[config.mk]
export PLATFORM = ihp-sg13g2
export DESIGN_NAME = tetris_ctrl
export DESIGN_NICKNAME = d
export VERILOG_FILES = /design/src/rtl/tetris_ctrl.sv
export SDC_FILE = /design/constraint.sdc
export NUM_CORES = 1
export LEC_CHECK = 0
export BUFFER_PORTS_ARGS = -buffer_cell sg13g2_buf_2
export CORE_AREA = 20 20 199 220
export CTS_CLUSTER_DIAMETER = 200
export DETAILED_ROUTE_END_ITERATION = 6
export DIE_AREA = 0 0 219 240
export PLACE_DENSITY = 0.88
export SYNTH_ARGS = -nofsm -noshare
export SYNTH_HDL_FRONTEND = slang
export SYNTH_SLANG_ARGS = --single-unit
[constraint.sdc]
create_clock -name clk -period 1.95 [get_ports clk]
set_input_delay 0.195 -clock clk [delete_from_list [all_inputs] [get_ports clk]]
set_output_delay 0.195 -clock clk [all_outputs]
set_load 0.1 [all_outputs]
[src/rtl/tetris_ctrl.sv]
// tetris_ctrl: merges buttons, UART keys, gravity and garbage bars into single-cycle core commands.
package tetris_pkg;
   typedef enum logic [3:0] {
      NONE, LEFT, RIGHT, ROTATE, ROTATE_REV, DOWN, DROP, HOLD, BAR,
      INIT, WAIT, MOVE, CLEAR, END
   } state_type;
endpackage

module tetris_ctrl
   import tetris_pkg::*;
#(
   parameter int unsigned GRAVITY_BASE  = 100_000_000,
   parameter int unsigned GRAVITY_STEP  = 6_000_000,
   parameter int unsigned GRAVITY_MIN   = 10_000_000,
   parameter int unsigned REPEAT_DELAY  = 30_000_000,
   parameter int unsigned REPEAT_PERIOD = 8_000_000,
   parameter int unsigned BAR_PERIOD    = 0
) (
   input  logic        clk,
   input  logic        reset,
   input  logic [3:0]  btn,
   input  logic        uart_valid,
   input  logic [7:0]  uart_data,
   input  state_type   game_state,
   input  logic [15:0] score,
   output state_type   ctrl,
   output logic [9:0]  bar_mask
);
   state_type   fifo [4];
   state_type   ucmd, bcmd;
   logic [1:0]  wp, rp;
   logic [2:0]  cnt;
   logic [3:0]  btn_q, pend, rarm, rise, rhit, bsel, lvl;
   logic [31:0] rcnt [4];
   logic [31:0] gcnt, bcnt, prod, period;
   logic [7:0]  lfsr, hole;
   logic        grav_pend, bar_pend, is_wait, is_idle, active, empty, full;
   logic        pop, take_bar, take_grav, can_wr, uwr, bwr, grav_hit, bar_hit;
   logic        unused;

   always_comb begin
      case (uart_data)
         "a":     ucmd = LEFT;
         "d":     ucmd = RIGHT;
         "w":     ucmd = ROTATE;
         "q":     ucmd = ROTATE_REV;
         "s":     ucmd = DOWN;
         " ":     ucmd = DROP;
         "c":     ucmd = HOLD;
         default: ucmd = NONE;
      endcase
   end

   assign is_wait   = game_state == WAIT;
   assign is_idle   = game_state == INIT || game_state == END;
   assign active    = !is_idle;
   assign empty     = cnt == 3'd0;
   assign full      = cnt == 3'd4;
   assign take_bar  = !reset && is_wait && bar_pend;
   assign take_grav = !reset && is_wait && !bar_pend && grav_pend;
   assign pop       = !reset && !empty && (is_idle || (is_wait && !bar_pend && !grav_pend));
   // In INIT/END any queued key starts the game, so the head is replaced by DOWN.
   assign ctrl      = take_bar ? BAR : take_grav ? DOWN : !pop ? NONE : is_idle ? DOWN : fifo[rp];

   assign can_wr = !full || pop;
   assign uwr    = uart_valid && ucmd != NONE && can_wr;
   assign bwr    = |pend && !uwr && can_wr;
   assign bsel   = pend[0] ? 4'b0001 : pend[1] ? 4'b0010 : pend[2] ? 4'b0100 : 4'b1000;
   assign bcmd   = pend[0] ? LEFT : pend[1] ? RIGHT : pend[2] ? ROTATE : DOWN;
   assign rise   = btn & ~btn_q;

   always_comb
      for (int i = 0; i < 4; i++)
         rhit[i] = btn[i] && btn_q[i] && rcnt[i] >= (rarm[i] ? REPEAT_PERIOD : REPEAT_DELAY) - 32'd1;

   assign lvl      = score[15:8] == 8'd0 ? score[7:4] : 4'd15;
   assign prod     = 32'(lvl) * GRAVITY_STEP;
   assign period   = (GRAVITY_BASE > prod && GRAVITY_BASE - prod > GRAVITY_MIN) ? GRAVITY_BASE - prod : GRAVITY_MIN;
   assign grav_hit = gcnt >= period - 32'd1;
   assign bar_hit  = BAR_PERIOD != 0 && bcnt >= BAR_PERIOD - 32'd1;
   assign hole     = lfsr % 8'd10;
   assign unused   = ^{score[3:0], hole[7:4]};

   always_ff @(posedge clk) begin
      if (reset) begin
         wp        <= '0;
         rp        <= '0;
         cnt       <= '0;
         btn_q     <= '0;
         pend      <= '0;
         rarm      <= '0;
         gcnt      <= '0;
         bcnt      <= '0;
         grav_pend <= 1'b0;
         bar_pend  <= 1'b0;
         lfsr      <= 8'h01;
         bar_mask  <= 10'h3FD;
         for (int i = 0; i < 4; i++) rcnt[i] <= '0;
      end else begin
         if (uwr || bwr) begin
            fifo[wp] <= uwr ? ucmd : bcmd;
            wp       <= wp + 2'd1;
         end
         if (pop) rp <= rp + 2'd1;
         cnt   <= cnt + 3'(uwr || bwr) - 3'(pop);
         btn_q <= btn;
         pend  <= (pend & ~(bwr ? bsel : 4'd0)) | rise | rhit;
         for (int i = 0; i < 4; i++) begin
            rcnt[i] <= (!btn[i] || !btn_q[i] || rhit[i]) ? 32'd0 : rcnt[i] + 32'd1;
            rarm[i] <= btn[i] && (rarm[i] || rhit[i]);
         end
         gcnt      <= (!active || grav_hit) ? 32'd0 : gcnt + 32'd1;
         grav_pend <= active && ((grav_pend && !take_grav) || grav_hit);
         bcnt      <= (!active || bar_hit || BAR_PERIOD == 0) ? 32'd0 : bcnt + 32'd1;
         bar_pend  <= active && ((bar_pend && !take_bar) || bar_hit);
         if (take_bar) lfsr <= {lfsr[6:0], lfsr[7] ^ lfsr[5] ^ lfsr[4] ^ lfsr[3]};
         bar_mask <= ~(10'd1 << hole[3:0]);
      end
   end
endmodule

# ---- Yosys cells after proc, flatten, opt, wreduce, memory -nomap -nowiden
# Memories as Yosys holds them, arrays and structs flattened. A register that Yosys moved wholly into a read port is not among the register bits.
# Index checks and enable logic that the tools add are counted.
dict set report word_totals {
  ff_bits 71
  ramBits 144
  inputBits 35
  output_inout_bits 14
  elab_cells 167
  n_memories 2
}
dict set report op_classes {
  add_sub_neg 15
  n_mul 1
  n_div 1
  n_lt_le_gt_ge 7
  n_eq_ne 11
  shift 1
  muxes 35
  bitwise 14
  reduce_logical 69
}
# name words width read_ports rd_ports_with_merged_regs write_ports line_no
set memory_table {}
lappend memory_table {rcnt 4 32 4 0 4 34} ;# logic [31:0] rcnt [4];
lappend memory_table {fifo 4 4 1 1 1 29} ;# state_type fifo [4];
# op n
set op_table {}
lappend op_table {{$mux W32} 9}
lappend op_table {{$add A32 B1 Y32 const B} 5}
lappend op_table {{$ge A32 B32 Y1} 5}
lappend op_table {{$sub A25 B1 Y26 const B} 4}
lappend op_table {{$mux W25} 4}
lappend op_table {{$eq A8 B7 Y1 const B} 6}
lappend op_table {{$mux W4} 10}
lappend op_table {{$gt A32 B24 Y1 const B} 1}
lappend op_table {{$sub A32 B1 Y32 const B} 1}
lappend op_table {{$logic_and A1 B1 Y1} 29}
lappend op_table {{$sub A27 B27 Y28 const A} 1}
lappend op_table {{$gt A27 B27 Y1 const A} 1}
lappend op_table {{$pmux W3 S7} 1}
lappend op_table {{$mul A4 B16 Y20 const B} 1}
lappend op_table {{$logic_or A1 B1 Y1} 18}
lappend op_table {{$logic_not A1 Y1} 17}
lappend op_table {{$eq A4 B4 Y1 const B} 3}
lappend op_table {{$not A10 Y10} 1}
lappend op_table {{$shl A1 B4 Y10 const A} 1}
lappend op_table {{$mux W3} 3}
lappend op_table {{$and A4 B4 Y4} 2}
lappend op_table {{$eq A8 B6 Y1 const B} 1}
lappend op_table {{$logic_not A8 Y1} 1}
lappend op_table {{$mod A8 B4 Y8 const B} 1}
lappend op_table {{14 further kinds} 28}

# ---- Longest topological paths before layout
# Gate-level depths: netlist of run 1.
dict set report logic_depth {
  ltp_word 15
  depth_mapped 14
  ltp_nobuf 9
}

# ---- Least setup slack after synthesis of run 1
# Ideal clock, no wire load.
dict set report synth_timing {
  path_type {register to register}
  from {memory rcnt[3][1]}
  to {memory rcnt[3][24]}
  setup_ps 119
  t_arrival_ps 1657
  required_ps 1831
  path_slack_ps 173
  stages_incl_launch_ff 11
  period_less_slack_ps 1777
  path_cell_list {dfrbpq_1 and4_1 buf_4 nand4_1 nor4_2 nand4_1 nor3_2 and3_2 nand3_1 xnor2_1 nor2_2}
}
# element line_no
set synth_lines {}
lappend synth_lines {{from (decl)} 34}

# ---- Final worst setup path of run 1
dict set report layout_timing {
  from {input port score[10]}
  to {register gcnt[3]}
}
dict set report layout_via {
  elab_chain_len 11
}
# element line_no
set layout_rtl {}
lappend layout_rtl {{from (decl)} 25} ;# input logic [15:0] score,
lappend layout_rtl {{$logic_not A8 Y1 *} 76} ;# assign lvl = score[15:8] == 8'd0 ? score[7:4] : 4'd15;
lappend layout_rtl {{$mux W4 *} 76}
lappend layout_rtl {{$mul A4 B16 Y20 *} 77} ;# assign prod = 32'(lvl) * GRAVITY_STEP;
lappend layout_rtl {{$sub A27 B27 Y28} 78} ;# assign period = (GRAVITY_BASE > prod && GRAVITY_BASE - prod > GRAVITY_MIN) ? GRAVITY_BASE - prod : GRAVITY_MIN ...
lappend layout_rtl {{$gt A32 B24 Y1} 78}
lappend layout_rtl {{$logic_and A1 B1 Y1} 78}
lappend layout_rtl {{$mux W32 *} 78}
lappend layout_rtl {{$sub A32 B1 Y32 *} 79} ;# assign grav_hit = gcnt >= period - 32'd1;
lappend layout_rtl {{$ge A32 B32 Y1 *} 79}
lappend layout_rtl {{$logic_or A1 B1 Y1 *} 112} ;# gcnt <= (!active || grav_hit) ? 32'd0 : gcnt + 32'd1;
lappend layout_rtl {{$reduce_or A2 Y1 (no line) *} --}
lappend layout_rtl {{to (signal assigned)} 112}
lappend layout_rtl {{to (decl)} 35} ;# logic [31:0] gcnt, bcnt, prod, period;
# Mark *: on every way between the ends. The rest lies on a longest branch, timed or not.
# A chain may end at the register's enable or synchronous reset.

==> results of run 1 <==
==> critical path, delay by kind of cell <==
kind	cells	cell delay, ps
AOI/OAI and AO/OA	2	350
buffers and inverters	3	310
and+or+nand+nor	7	1110
==> cells by family (layout without fill, tap and decap cells) <==
family                 after synthesis  count (layout)  synth area share
XOR/XNOR                           134             134            0.0922
multiplexers                        21              21            0.0209
flip-flops                         213             213             0.495
other                                2             246          0.000688
buffers and inverters              160             271            0.0569
AND/OR/NAND/NOR                    600             600             0.250
AO/OA/AOI/OAI                      180             180            0.0848
==> power by group <==
part | internal, uW | switching, uW | total (uW)
sequential | 6090 | 81.8 | 6170
combinational | 188 | 245 | 434
clock | 2300 | 1200 | 3500
==> layout make-up <==
cell class	instances	area (sq um)
Inverter	62	337
Multi-Input combinational cell	935	9490
Clock buffer	34	1410
Sequential cell	213	10400
Timing Repair Buffer	175	1560
Tie cell	246	1790
Fill cell	1569	10100
==> placed cells by master (no fill, tap or decap), drive strengths merged <==
cell type	count
or3	6
and4	9
tielo	33
nor4	50
nor2b	22
buf	209
o21ai	79
dfrbpq	213
a21o	9
and2	29
a21oi	60
nor2	176
nand2b	30
nand3	51
tiehi	213
mux2	18
xor2	56
mux4	3
xnor2	78
a221oi	18
nand4	26
nand3b	9
inv	62
nor3	43
a22oi	14
and3	8
or4	5
nand2	123
or2	13
==> state kept, by name (all words and copies together), names as in the netlist, named ones only <==
signal and flops:
grav_pend 1, bar_pend 1, wp 2, cnt 3, rp 2, btn_q 4, gcnt 32, rarm 4
rcnt 128, lfsr 8, pend 4, fifo 12, bar_mask 10
==> layer usage <==
layer / vias to the layer above / GRT usage
Metal4: 0 / 0.00150
Metal5: - / 0
Metal2: 4279 / 0.254
Metal1: 5061 / -
Metal3: 337 / 0.106
==> stage by stage <==
stage                     power [uW]  setup WS, ps
after floorplan                 6490           173
final                          10100           112
after CTS                      10100          22.3
after global placement          6590         -6.01
after global routing           10300         -25.1
after detailed placement        6610         -95.6
==> worst max path at each step <==
stage	startpoint	end	slack (ps)
floorplan	rcnt[3][1]$_SDFF_PP0_	rcnt[3][24]$_SDFF_PP0_	170
global placement	score[14]	gcnt[10]$_SDFF_PP0_	-6
detailed placement	score[10]	gcnt[20]$_SDFF_PP0_	-100
CTS	rcnt[0][0]$_SDFF_PP0_	rcnt[0][21]$_SDFF_PP0_	20
global route	rcnt[1][0]$_SDFF_PP0_	rcnt[1][23]$_SDFF_PP0_	-30
finish	score[10]	gcnt[3]$_SDFF_PP0_	110
==> what timing repair did <==
action | in CTS | in global routing
endpoints found under the setup margin | 21 | 72
hold endpoints to repair | 0 | 0
setup buffers | 2 | 15
gates resized for setup | 0 | 10
pin swaps | 2 | 14
cloned | 0 | 0
==> results by group, run 1 <==
Run status
  • Status: complete, no violations

STA
  • Period utilisation layout: 0.942
  • Fin. max-slew vios: 0
  • Setup Skew: 14.9 ps
  • F_max: 544 MHz
  • Min cycle time layout: 1840 ps
  • Final hold viol count: 0
  • Final setup fails: 0
  • RSZ-0062 raised after global routing: yes
  • TNS Setup: 0 ps
  • Worst Tran Pin Value: 431 ps
  • Slew headroom: 0.828
  • Hold WS: 69.4 ps
  • Pins over their fanout limit: 0

Clocking
  • Root buf cell: buf_8
  • CTS Sinks: 213
  • Clock buffer depth: 3
  • Num CTS Buffers: 32
  • CTS tree: done
  • Worst skew pair latency: 300 ps
  • Clk slew on worst S/H paths: 30 ps
  • Hold buffers post-CTS: 0
  • CTS H-tree lvls: 2

Place
  • RePlAce Congestion: 0.503
  • Dpl cells: 1614
  • Area after DPL: 0.0234 sq mm
  • Port bufs: 44
  • HPWL Detailed: 25.0 mm

Cells and area
  • N_diodes: 0
  • Fin nets: 1700
  • Share of layout cells above drive strength 1: 0.0703
  • Fin util: 0.713
  • Synthesis-to-layout area growth: 18.6%
  • Non-Filler Instances: 1665
  • Final instance area: 0.0250 sq mm

Logic synthesis
  • Sequential area share after synthesis: 0.495
  • Synth Flop Type: dfrbpq_1
  • Post-synth top area cell: dfrbpq_1
  • Cell Area, Synth: 0.0211 sq mm
  • Commonest cells post-synth: dfrbpq_1, nor2_1, nand2_1, o21ai_1, xnor2_1
  • Share of the synthesized area in the top cell type: 0.495
  • Most common cell in the netlist: dfrbpq_1
  • Top post-synthesis cells by area: dfrbpq_1, nor2_1, xnor2_1, nand2_1, xor2_1
  • Yosys Warn Count: 1
  • Syn Area/Cell: 16.1 sq um
  • Cell variety after synth: 36
  • Mapped Cells: 1310
  • FF+latch count, synth: 213

Setup path
  • Worst-path fanout max: 8
  • Setup crit end kind: flop
  • Critical path cell sequence: buf_2, nor4_1, buf_1, and2_1, nand3_1, a221oi_1, nand4_1, a221oi_1, nor4_2, or2_1, buf_4, nor4_1
  • Worst reg2reg path startpoint: rcnt[2][0]$_SDFF_PP0_
  • Largest stage delay, worst path: 200 ps
  • Setup CP Type: input pin to flop
  • FF-to-FF path depth: 10
  • Crit-path slowest cell: a221oi_1
  • CP required: 2080 ps
  • WP data arrival: 1970 ps
  • Worst r2r dst: rcnt[2][21]$_SDFF_PP0_
  • Worst setup SP type: input pin
  • Worst reg-to-reg setup slack: 120 ps

Hold path
  • WHS Path Cells: 2
  • HP Class: input pin to flop
  • Worst Hold End: bar_mask[1]$_SDFF_PP0_
  • Hold Startpoint: reset

Route
  • Via Count: 9677
  • Antenna-violating nets left: 0
  • Metal3 wire length: 12.0 mm
  • Initial DRC count: 692
  • Wire length per cell: 20.9 um
  • DRC violations left: 0
  • Total Wirelength: 34.8 mm
  • DR top layer: Metal4
  • DRT Pass-1 Iters: 5
  • Metal2 WL: 21.1 mm
  • Vias per inst: 5.81
  • Routed Metal4 length: 1.71 mm

Floorplanning
  • Num rows: 52
  • # IOs: 49
  • Initial Util: 0.601
  • Tap cells: 0
  • Die area: 0.0526 sq mm
  • Chip height: 240 um
  • Die Wd: 219 um
  • CORE AREA: 0.0351 sq mm

Global route
  • Antenna violations before repair: 0
  • Largest net degree at the start of global routing: 9
  • Vias in the first global route: 9225
  • First-pass GRT wire length: 56.4 mm
  • Gr usage total: 0.0862
  • Grt ovf: 0

Flow run
  • Max-Cap Viols: 0

Power
  • LEAKAGE: 0.770 uW
  • Pwr per Cell Area: 404 mW/mm^2
  • Peak supply drop: 5.36 mV
No activity file was read; power rests on OpenSTA's default activity.
==> run 2, diff against run 1 <==
--- a/config.mk
+++ b/config.mk
@@ -5,11 +5,12 @@
 export SDC_FILE = /design/constraint.sdc
 export NUM_CORES = 1
 export LEC_CHECK = 0
+export ABC_AREA = 1
 export BUFFER_PORTS_ARGS = -buffer_cell sg13g2_buf_2
-export CORE_AREA = 20 20 199 220
+export CORE_AREA = 20 20 192 212
 export CTS_CLUSTER_DIAMETER = 200
 export DETAILED_ROUTE_END_ITERATION = 6
-export DIE_AREA = 0 0 219 240
+export DIE_AREA = 0 0 212 232
 export PLACE_DENSITY = 0.88
 export SYNTH_ARGS = -nofsm -noshare
 export SYNTH_HDL_FRONTEND = slang
==> results by group, run 2 <==
Global route
  • Vias in the first global route: 11772 (+28%)
  • Grt ovf: 0 (unchanged)
  • Gr usage total: 0.145 (+0.0592)
  • Largest net degree at the start of global routing: 9 (unchanged)
  • Antenna violations before repair: 0 (unchanged)
  • First-pass GRT wire length: 83.7 mm (+48%)

Cells and area
  • N_diodes: 0 (unchanged)
  • Largest registers: rcnt (128), gcnt (32), fifo (12)
  • Register bank with the most flops: rcnt
  • Share of layout cells above drive strength 1: 0.227 (+0.156)
  • Fill count: 680 (-57%)
  • Seq. cell area: 0.0105 sq mm (+0.23%)
  • Footprint of the multi-input gates: 0.00906 sq mm (-4.6%)
  • Leading cell type in the layout, fill and taps excluded: buf_1
  • Max reg flops: 128 (unchanged)
  • Fin nets: 2166 (+27%)
  • Most frequent cells in the layout: buf_1, tiehi, dfrbpq_1
  • Synthesis-to-layout area growth: 49.6%

Logic synthesis
  • Top post-synthesis cells by area: dfrbpq_1, nor2_1, nand2_1, nor3_1, inv_1
  • FF+latch count, synth: 213 (unchanged)
  • Cell variety after synth: 35 (-2.8%)
  • Syn Area/Cell: 15.1 sq um (-6.0%)
  • Mapped Cells: 1282 (-2.1%)
  • Commonest cells post-synth: dfrbpq_1, nor2_1, nand2_1, inv_1, nor3_1
  • Post-synth top area cell: dfrbpq_1
  • Sequential area share after synthesis: 0.538 (+0.0429)
  • Yosys Warn Count: 1 (unchanged)
  • Share of the synthesized area in the top cell type: 0.538 (+0.0429)
  • Synth Flop Type: dfrbpq_1
  • Most common cell in the netlist: dfrbpq_1
  • Cell Area, Synth: 0.0194 sq mm (-8.0%)

Floorplanning
  • CORE AREA: 0.0325 sq mm (-7.5%)
  • # IOs: 49 (unchanged)
  • Num rows: 50 (-3.8%)
  • Die area: 0.0492 sq mm (-6.4%)
  • Die Wd: 212 um (-3.2%)
  • Initial Util: 0.598 (-0.00336)
  • Tap cells: 0 (unchanged)
  • Chip height: 232 um (-3.3%)

Route
  • Metal3 wire length: 24.6 mm (+110%)
  • Vias per inst: 6.93 (+19%)
  • Metal2 WL: 32.1 mm (+52%)
  • Initial DRC count: 1990 (+190%)
  • Via Count: 14760 (+53%)
  • DRC violations left: 0 (unchanged)
  • Wire length per cell: 35.6 um (+70%)
  • DRT Pass-1 Iters: 5 (unchanged)
  • Antenna-violating nets left: 0 (unchanged)
  • Total Wirelength: 75.8 mm (+120%)
  • Routed Metal4 length: 18.8 mm (+1000%)

STA
  • Final hold viol count: 0 (unchanged)
  • Min cycle time layout: 2610 ps (+773 ps)
  • Pins over their fanout limit: 0 (unchanged)
  • Fin. max-slew vios: 0 (unchanged)
  • F_max: 383 MHz (-30%)
  • Setup Skew: 11.8 ps (-3.19 ps)
  • RSZ-0062 raised after global routing: yes
  • Period utilisation layout: 1.34 (+0.396)
  • Worst Tran Pin Value: 353 ps (-78.3 ps)
  • Final setup fails: 164 (+164)
  • Worst Setup Slack, final: -661 ps (-773 ps)
  • Slew headroom: 0.859 (+0.0312)
  • TNS Setup: -72770 ps (-72770 ps)

Setup path
  • CP required: 2130 ps (+50 ps)
  • Worst-path fanout max: 8 (unchanged)
  • Worst setup SP type: input pin
  • Setup CP Type: input pin to flop
  • Setup crit end kind: flop
  • Worst reg-to-reg setup slack: -660 ps (-780 ps)
  • WP data arrival: 2790 ps (+820 ps)

Power
  • Power Total: 10600 uW (+5.3%)
  • LEAKAGE: 0.514 uW (-33%)
  • Pwr per Cell Area: 366 mW/mm^2 (-9.3%)
  • Peak supply drop: 6.77 mV (+26%)

Clocking
  • Root buf cell: buf_8
  • CTS Sinks: 213 (unchanged)
  • Clk slew on worst S/H paths: 30 ps (about the same)
  • Worst skew pair latency: 310 ps (about the same)
  • Num CTS Buffers: 32 (unchanged)
  • Clock buffer depth: 3 (unchanged)
  • CTS tree: done
  • CTS H-tree lvls: 2 (unchanged)
  • Hold buffers post-CTS: 0 (unchanged)

Place
  • HPWL Detailed: 24.8 mm (-0.70%)
  • RePlAce Congestion: 0.516 (+2.5%)
  • Port bufs: 44 (unchanged)

Run status
  • Status: complete, but fails checks
  • Violated checks: negative setup slack

Hold path
  • HP Class: input pin to flop

Flow run
  • Max-Cap Viols: 0 (unchanged)
## run 2: changes by cell type after synthesis, moves of 16 or more
cell | before | now
nand4_1 | 26 | 7
inv_1 | 62 | 169
nor3_1 | 40 | 103
nor2_2 | 2 | 19
nand2_1 | 123 | 174
buf_1 | 66 | 25
a21oi_1 | 60 | 80
xor2_1 | 56 | 10
nor4_1 | 46 | 12
xnor2_1 | 78 | 31
and2_1 | 29 | 8
buf_2 | 18 | 2
## run 2: what timing repair did
action                     in CTS  in global routing
pin swaps                      53                 83
setup endpoints to repair     106                159
gates resized for setup        81                251
setup buffers                 251                184
## run 2: power by group
group / internal [uW] / switching (uW)
Combinational: 183 / 446
Sequential: 6110 / 99.6
Clock: 2300 / 1490
Total: 8600 / 2040
## run 2: worst max-delay path, cell delays in order
cell	delay (ps)
buf_2	60
nor2_2	60
nand2_2	80
buf_1	90
nor3_2	140
nor2_2	90
nand2_1	110
nand2_2	80
nand2_1	50
nand2_2	70
nand2_2	50
nand3_1	110
xnor2_1	250
nand2_1	150
o21ai_1	190
nor2_1	100
a21oi_1	150
nand2_2	80
nand2_2	40
nand2_2	50
nand2_2	50
nand3_1	180
buf_8	170
buf_16	90
nor2_1	80
## run 2: final cells by class
| type | instances | area share |
|---|---|---|
| tie | 246 | 0.0615 |
| multi-input combinational | 866 | 0.312 |
| timing repair buffer | 599 | 0.182 |
| clock buffer | 34 | 0.0486 |
| inverter | 173 | 0.0359 |
| sequential | 213 | 0.360 |
## run 2: final timing paths
| check | cells after the start | endpoint | from |
|---|---|---|---|
| worst max-delay path | 25 | gcnt[5]$_SDFF_PP0_ | score[14] |
| worst min-delay path | 3 | rarm[3]$_SDFF_PP0_ | btn[3] |
| worst max register to register | 19 | bar_mask[8]$_SDFF_PP1_ | lfsr[5]$_SDFFE_PP0P_ |
| worst min register to register | 2 | rcnt[1][24]$_SDFF_PP0_ | rcnt[1][24]$_SDFF_PP0_ |
## run 2: per-layer routing
layer,track usage,vias to the layer above,part of all wire
Metal5,0,-,0.0041
Metal4,0.0448,85,0.25
Metal3,0.164,2051,0.32
Metal2,0.406,6837,0.42
Metal1,-,5787,-
## run 2: logic make-up (layout without fill, tap and decap cells)
kind of cell,count (synthesis),in the layout,share of synthesized area
AOI/OAI and AO/OA,177,177,0.0862
xor gates and xnor gates,41,41,0.0307
buffers and inverters,201,806,0.0601
DFF,213,213,0.538
muxes,5,5,0.00467
other,2,246,0.000748
and+or+nand+nor,643,643,0.280
## run 2: through the flow
step | worst slack, ps | std cells | util | instance area, sq um | hold WS, ps
4_1_cts | -179 | 2022 | 0.825 | 26800 | 80.8
2_1_floorplan | -340 | 1526 | - | 21400 | 246
6_report | -661 | 2131 | 0.894 | 29000 | 138
5_1_grt | -786 | 2131 | 0.894 | 29000 | 112
3_3_place_gp | -266 | 1745 | 0.715 | 23200 | 257
3_5_place_dp | -407 | 1745 | 0.715 | 23200 | 264
==> run 3, diff against run 2 <==
==> config.mk (replaced) <==
export PLATFORM = ihp-sg13g2
export DESIGN_NAME = tetris_ctrl
export DESIGN_NICKNAME = d
export VERILOG_FILES = /design/src/rtl/tetris_ctrl.sv
export SDC_FILE = /design/constraint.sdc
export NUM_CORES = 1
export LEC_CHECK = 0
export BUFFER_PORTS_ARGS = -buffer_cell sg13g2_buf_2
export CORE_AREA = 20 20 199 220
export CTS_CLUSTER_DIAMETER = 200
export DETAILED_ROUTE_END_ITERATION = 6
export DIE_AREA = 0 0 219 240
export PLACE_DENSITY = 0.88
export SKIP_CTS_REPAIR_TIMING = 1
export SYNTH_ARGS = -nofsm -noshare
export SYNTH_HDL_FRONTEND = slang
export SYNTH_SLANG_ARGS = --single-unit
==> results by group, run 3 (synthesis gave the netlist of run 1 again) <==
Cells and area
  • Max reg flops: 128 (unchanged)
  • N_diodes: 0 (unchanged)
  • Synthesis-to-layout area growth: 18.4%
  • Most frequent cells in the layout: dfrbpq_1, tiehi, nor2_1
  • Share of layout cells above drive strength 1: 0.0686 (-0.158)
  • Largest registers: rcnt (128), gcnt (32), fifo (12)
  • Fin nets: 1697 (-22%)
  • Fin util: 0.712 (-0.182)
  • Fill count: 1577 (+130%)
  • Register bank with the most flops: rcnt

Setup path
  • Setup crit end kind: flop
  • Worst-path fanout max: 7 (-1)
  • Critical path cell sequence: and4_1, and4_1, and2_1, and2_1, a221oi_1, o21ai_1, o21ai_1, nand3_1, buf_1, nor2_1
  • Worst setup SP type: flop
  • Worst reg-to-reg setup slack: 100 ps (+760 ps)
  • FF-to-FF path depth: 10 (-9)
  • Crit path buf inv count: 1 (-3)
  • Worst reg2reg path startpoint: rcnt[2][0]$_SDFF_PP0_
  • WP data arrival: 2020 ps (-770 ps)
  • Largest stage delay, worst path: 250 ps (about the same)
  • Delay-heaviest family, CP: simple AND/OR/NAND/NOR gates
  • Setup CP Type: flop to flop
  • CP required: 2130 ps (about the same)
  • Crit-path slowest cell: dfrbpq_1
  • Worst r2r dst: rcnt[2][18]$_SDFF_PP0_

Global route
  • Antenna violations before repair: 0 (unchanged)
  • GR Layer Usage Metal3: 0.106 (-0.0583)
  • Metal4 Use GR: 0.00150 (-0.0433)
  • First-pass GRT wire length: 56.3 mm (-33%)
  • Vias in the first global route: 9227 (-22%)
  • Largest net degree at the start of global routing: 9 (unchanged)
  • Grt ovf: 0 (unchanged)
  • Gr usage total: 0.0860 (-0.0594)
  • GR peak layer: Metal2
  • Metal2 Track Usage GR: 0.254 (-0.152)

Route
  • Via Count: 9645 (-35%)
  • DRC violations left: 0 (unchanged)
  • Total Wirelength: 34.7 mm (-54%)
  • Wire length per cell: 20.9 um (-41%)
  • DRT Pass-1 Iters: 5 (unchanged)
  • Vias per inst: 5.80 (-16%)
  • Antenna-violating nets left: 0 (unchanged)
  • Initial DRC count: 680 (-66%)

Hold path
  • Hold Startpoint: reset
  • Worst Hold End: bar_mask[1]$_SDFF_PP0_
  • WHS Path Cells: 2 (-1)
  • HP Class: input pin to flop

STA
  • TNS Setup: 0 ps (+72770 ps)
  • Final hold viol count: 0 (unchanged)
  • Period utilisation layout: 0.947 (-0.392)
  • Pins over their fanout limit: 0 (unchanged)
  • Slew headroom: 0.830 (-0.0290)
  • F_max: 542 MHz (+41%)
  • Fin. max-slew vios: 0 (unchanged)
  • Final setup fails: 0 (-100%)
  • Worst Tran Pin Value: 426 ps (+72.8 ps)
  • Min cycle time layout: 1850 ps (-765 ps)
  • Setup Skew: 14.2 ps (+2.41 ps)
  • RSZ-0062 raised after global routing: yes

Floorplanning
  • Initial Util: 0.601 (+0.00336)
  • CORE AREA: 0.0351 sq mm (+8.1%)
  • Die area: 0.0526 sq mm (+6.9%)
  • Chip height: 240 um (+3.4%)
  • Num rows: 52 (+4.0%)
  • Tap cells: 0 (unchanged)
  • # IOs: 49 (unchanged)
  • Die Wd: 219 um (+3.3%)

Power
  • Clock power share: 0.346 (-0.011)
  • Pwr per Cell Area: 404 mW/mm^2 (+10%)
  • Register share of total power: 0.611 (+0.027)
  • Peak supply drop: 5.36 mV (-21%)
  • Comb pwr share: 0.043 (-0.016)
  • Sw frac: 0.151 (-0.0405)
  • Power Total: 10100 uW (-5.0%)
  • LEAKAGE: 0.769 uW (+50%)
  • P_int: 8570 uW (-0.29%)
  • NetSw: 1530 uW (-25%)

Run status
  • Status: complete, no violations

Clocking
  • CTS H-tree lvls: 2 (unchanged)
  • CTS Sinks: 213 (unchanged)
  • Worst skew pair latency: 300 ps (about the same)
  • CTS tree: done
  • Clock buffer depth: 3 (unchanged)
  • Root buf cell: buf_8
  • Num CTS Buffers: 32 (unchanged)
  • Clk slew on worst S/H paths: 30 ps (about the same)

Flow run
  • Max-Cap Viols: 0 (unchanged)

Place
  • RePlAce Congestion: 0.503 (-2.4%)
  • Port bufs: 44 (unchanged)
  • HPWL Detailed: 25.0 mm (+0.71%)
[run 3: cell types whose count changed in the layout (fill, tap and decap cells not counted), moves of 26 or more]
cell	change
xor2_1	+46
nand2_2	-90
xnor2_1	+47
nor2_1	+56
nor3_2	-84
nand2_1	+26
nor4_1	+35
nor2_2	-84
buf_1	-385
inv_1	-80
[run 3: layout make-up]
class	instances	area, sq um	share of cell area
tie cells	246	1790	0.0715
repair buffers	172	1520	0.0610
multi-input cells	935	9490	0.380
inverters	62	337	0.0135
flip-flops and latches	213	10400	0.418
clock buffers	34	1410	0.0565
[run 3: worst reg2reg max path, delay by kind of cell, from the launching register on]
| kind | cells | stage delay [ps] |
|---|---|---|
| buffers and inverters | 1 | 170 |
| AOI/OAI and AO/OA | 3 | 340 |
| and+or+nand+nor | 6 | 950 |
| DFF | 1 | 250 |
[run 3: routing by layer]
metal	vias to the layer above	wire length (um)
Metal5	-	12
Metal2	4251	21100
Metal3	337	11900
Metal4	3	1610
Metal1	5054	-
[run 3: how the worst max path moves through the flow]
stage / endpoint / from / depth (start not counted) / slack (ps)
floorplan: rcnt[3][24]$_SDFF_PP0_ / rcnt[3][1]$_SDFF_PP0_ / 10 / 170
global placement: gcnt[10]$_SDFF_PP0_ / score[14] / 13 / -6
detailed placement: gcnt[20]$_SDFF_PP0_ / score[10] / 12 / -100
CTS: rcnt[1][23]$_SDFF_PP0_ / rcnt[1][0]$_SDFF_PP0_ / 9 / -50
global route: rcnt[3][13]$_SDFF_PP0_ / rcnt[3][1]$_SDFF_PP0_ / 10 / -50
finish: rcnt[2][18]$_SDFF_PP0_ / rcnt[2][0]$_SDFF_PP0_ / 10 / 100
[run 3: metrics by stage]
stage | area [sq um] | setup WS (ps) | hold WS [ps] | std cells
2_1_floorplan | 22900 | 173 | 264 | 1554
3_3_place_gp | 23400 | -6.01 | 280 | 1614
3_5_place_dp | 23400 | -95.6 | 287 | 1614
4_1_cts | 24800 | -49.4 | 41.9 | 1648
5_1_grt | 25000 | -45.5 | 47.4 | 1662
6_report | 25000 | 104 | 69.0 | 1662
[run 3: power by group through the flow]
stage	Combinational (uW)	Clock (uW)	Sequential (uW)
floorplan	314	0	6170
global route	480	3670	6180
detailed placement	410	0	6200
CTS	415	3530	6170
finish	432	3500	6170
global placement	396	0	6190
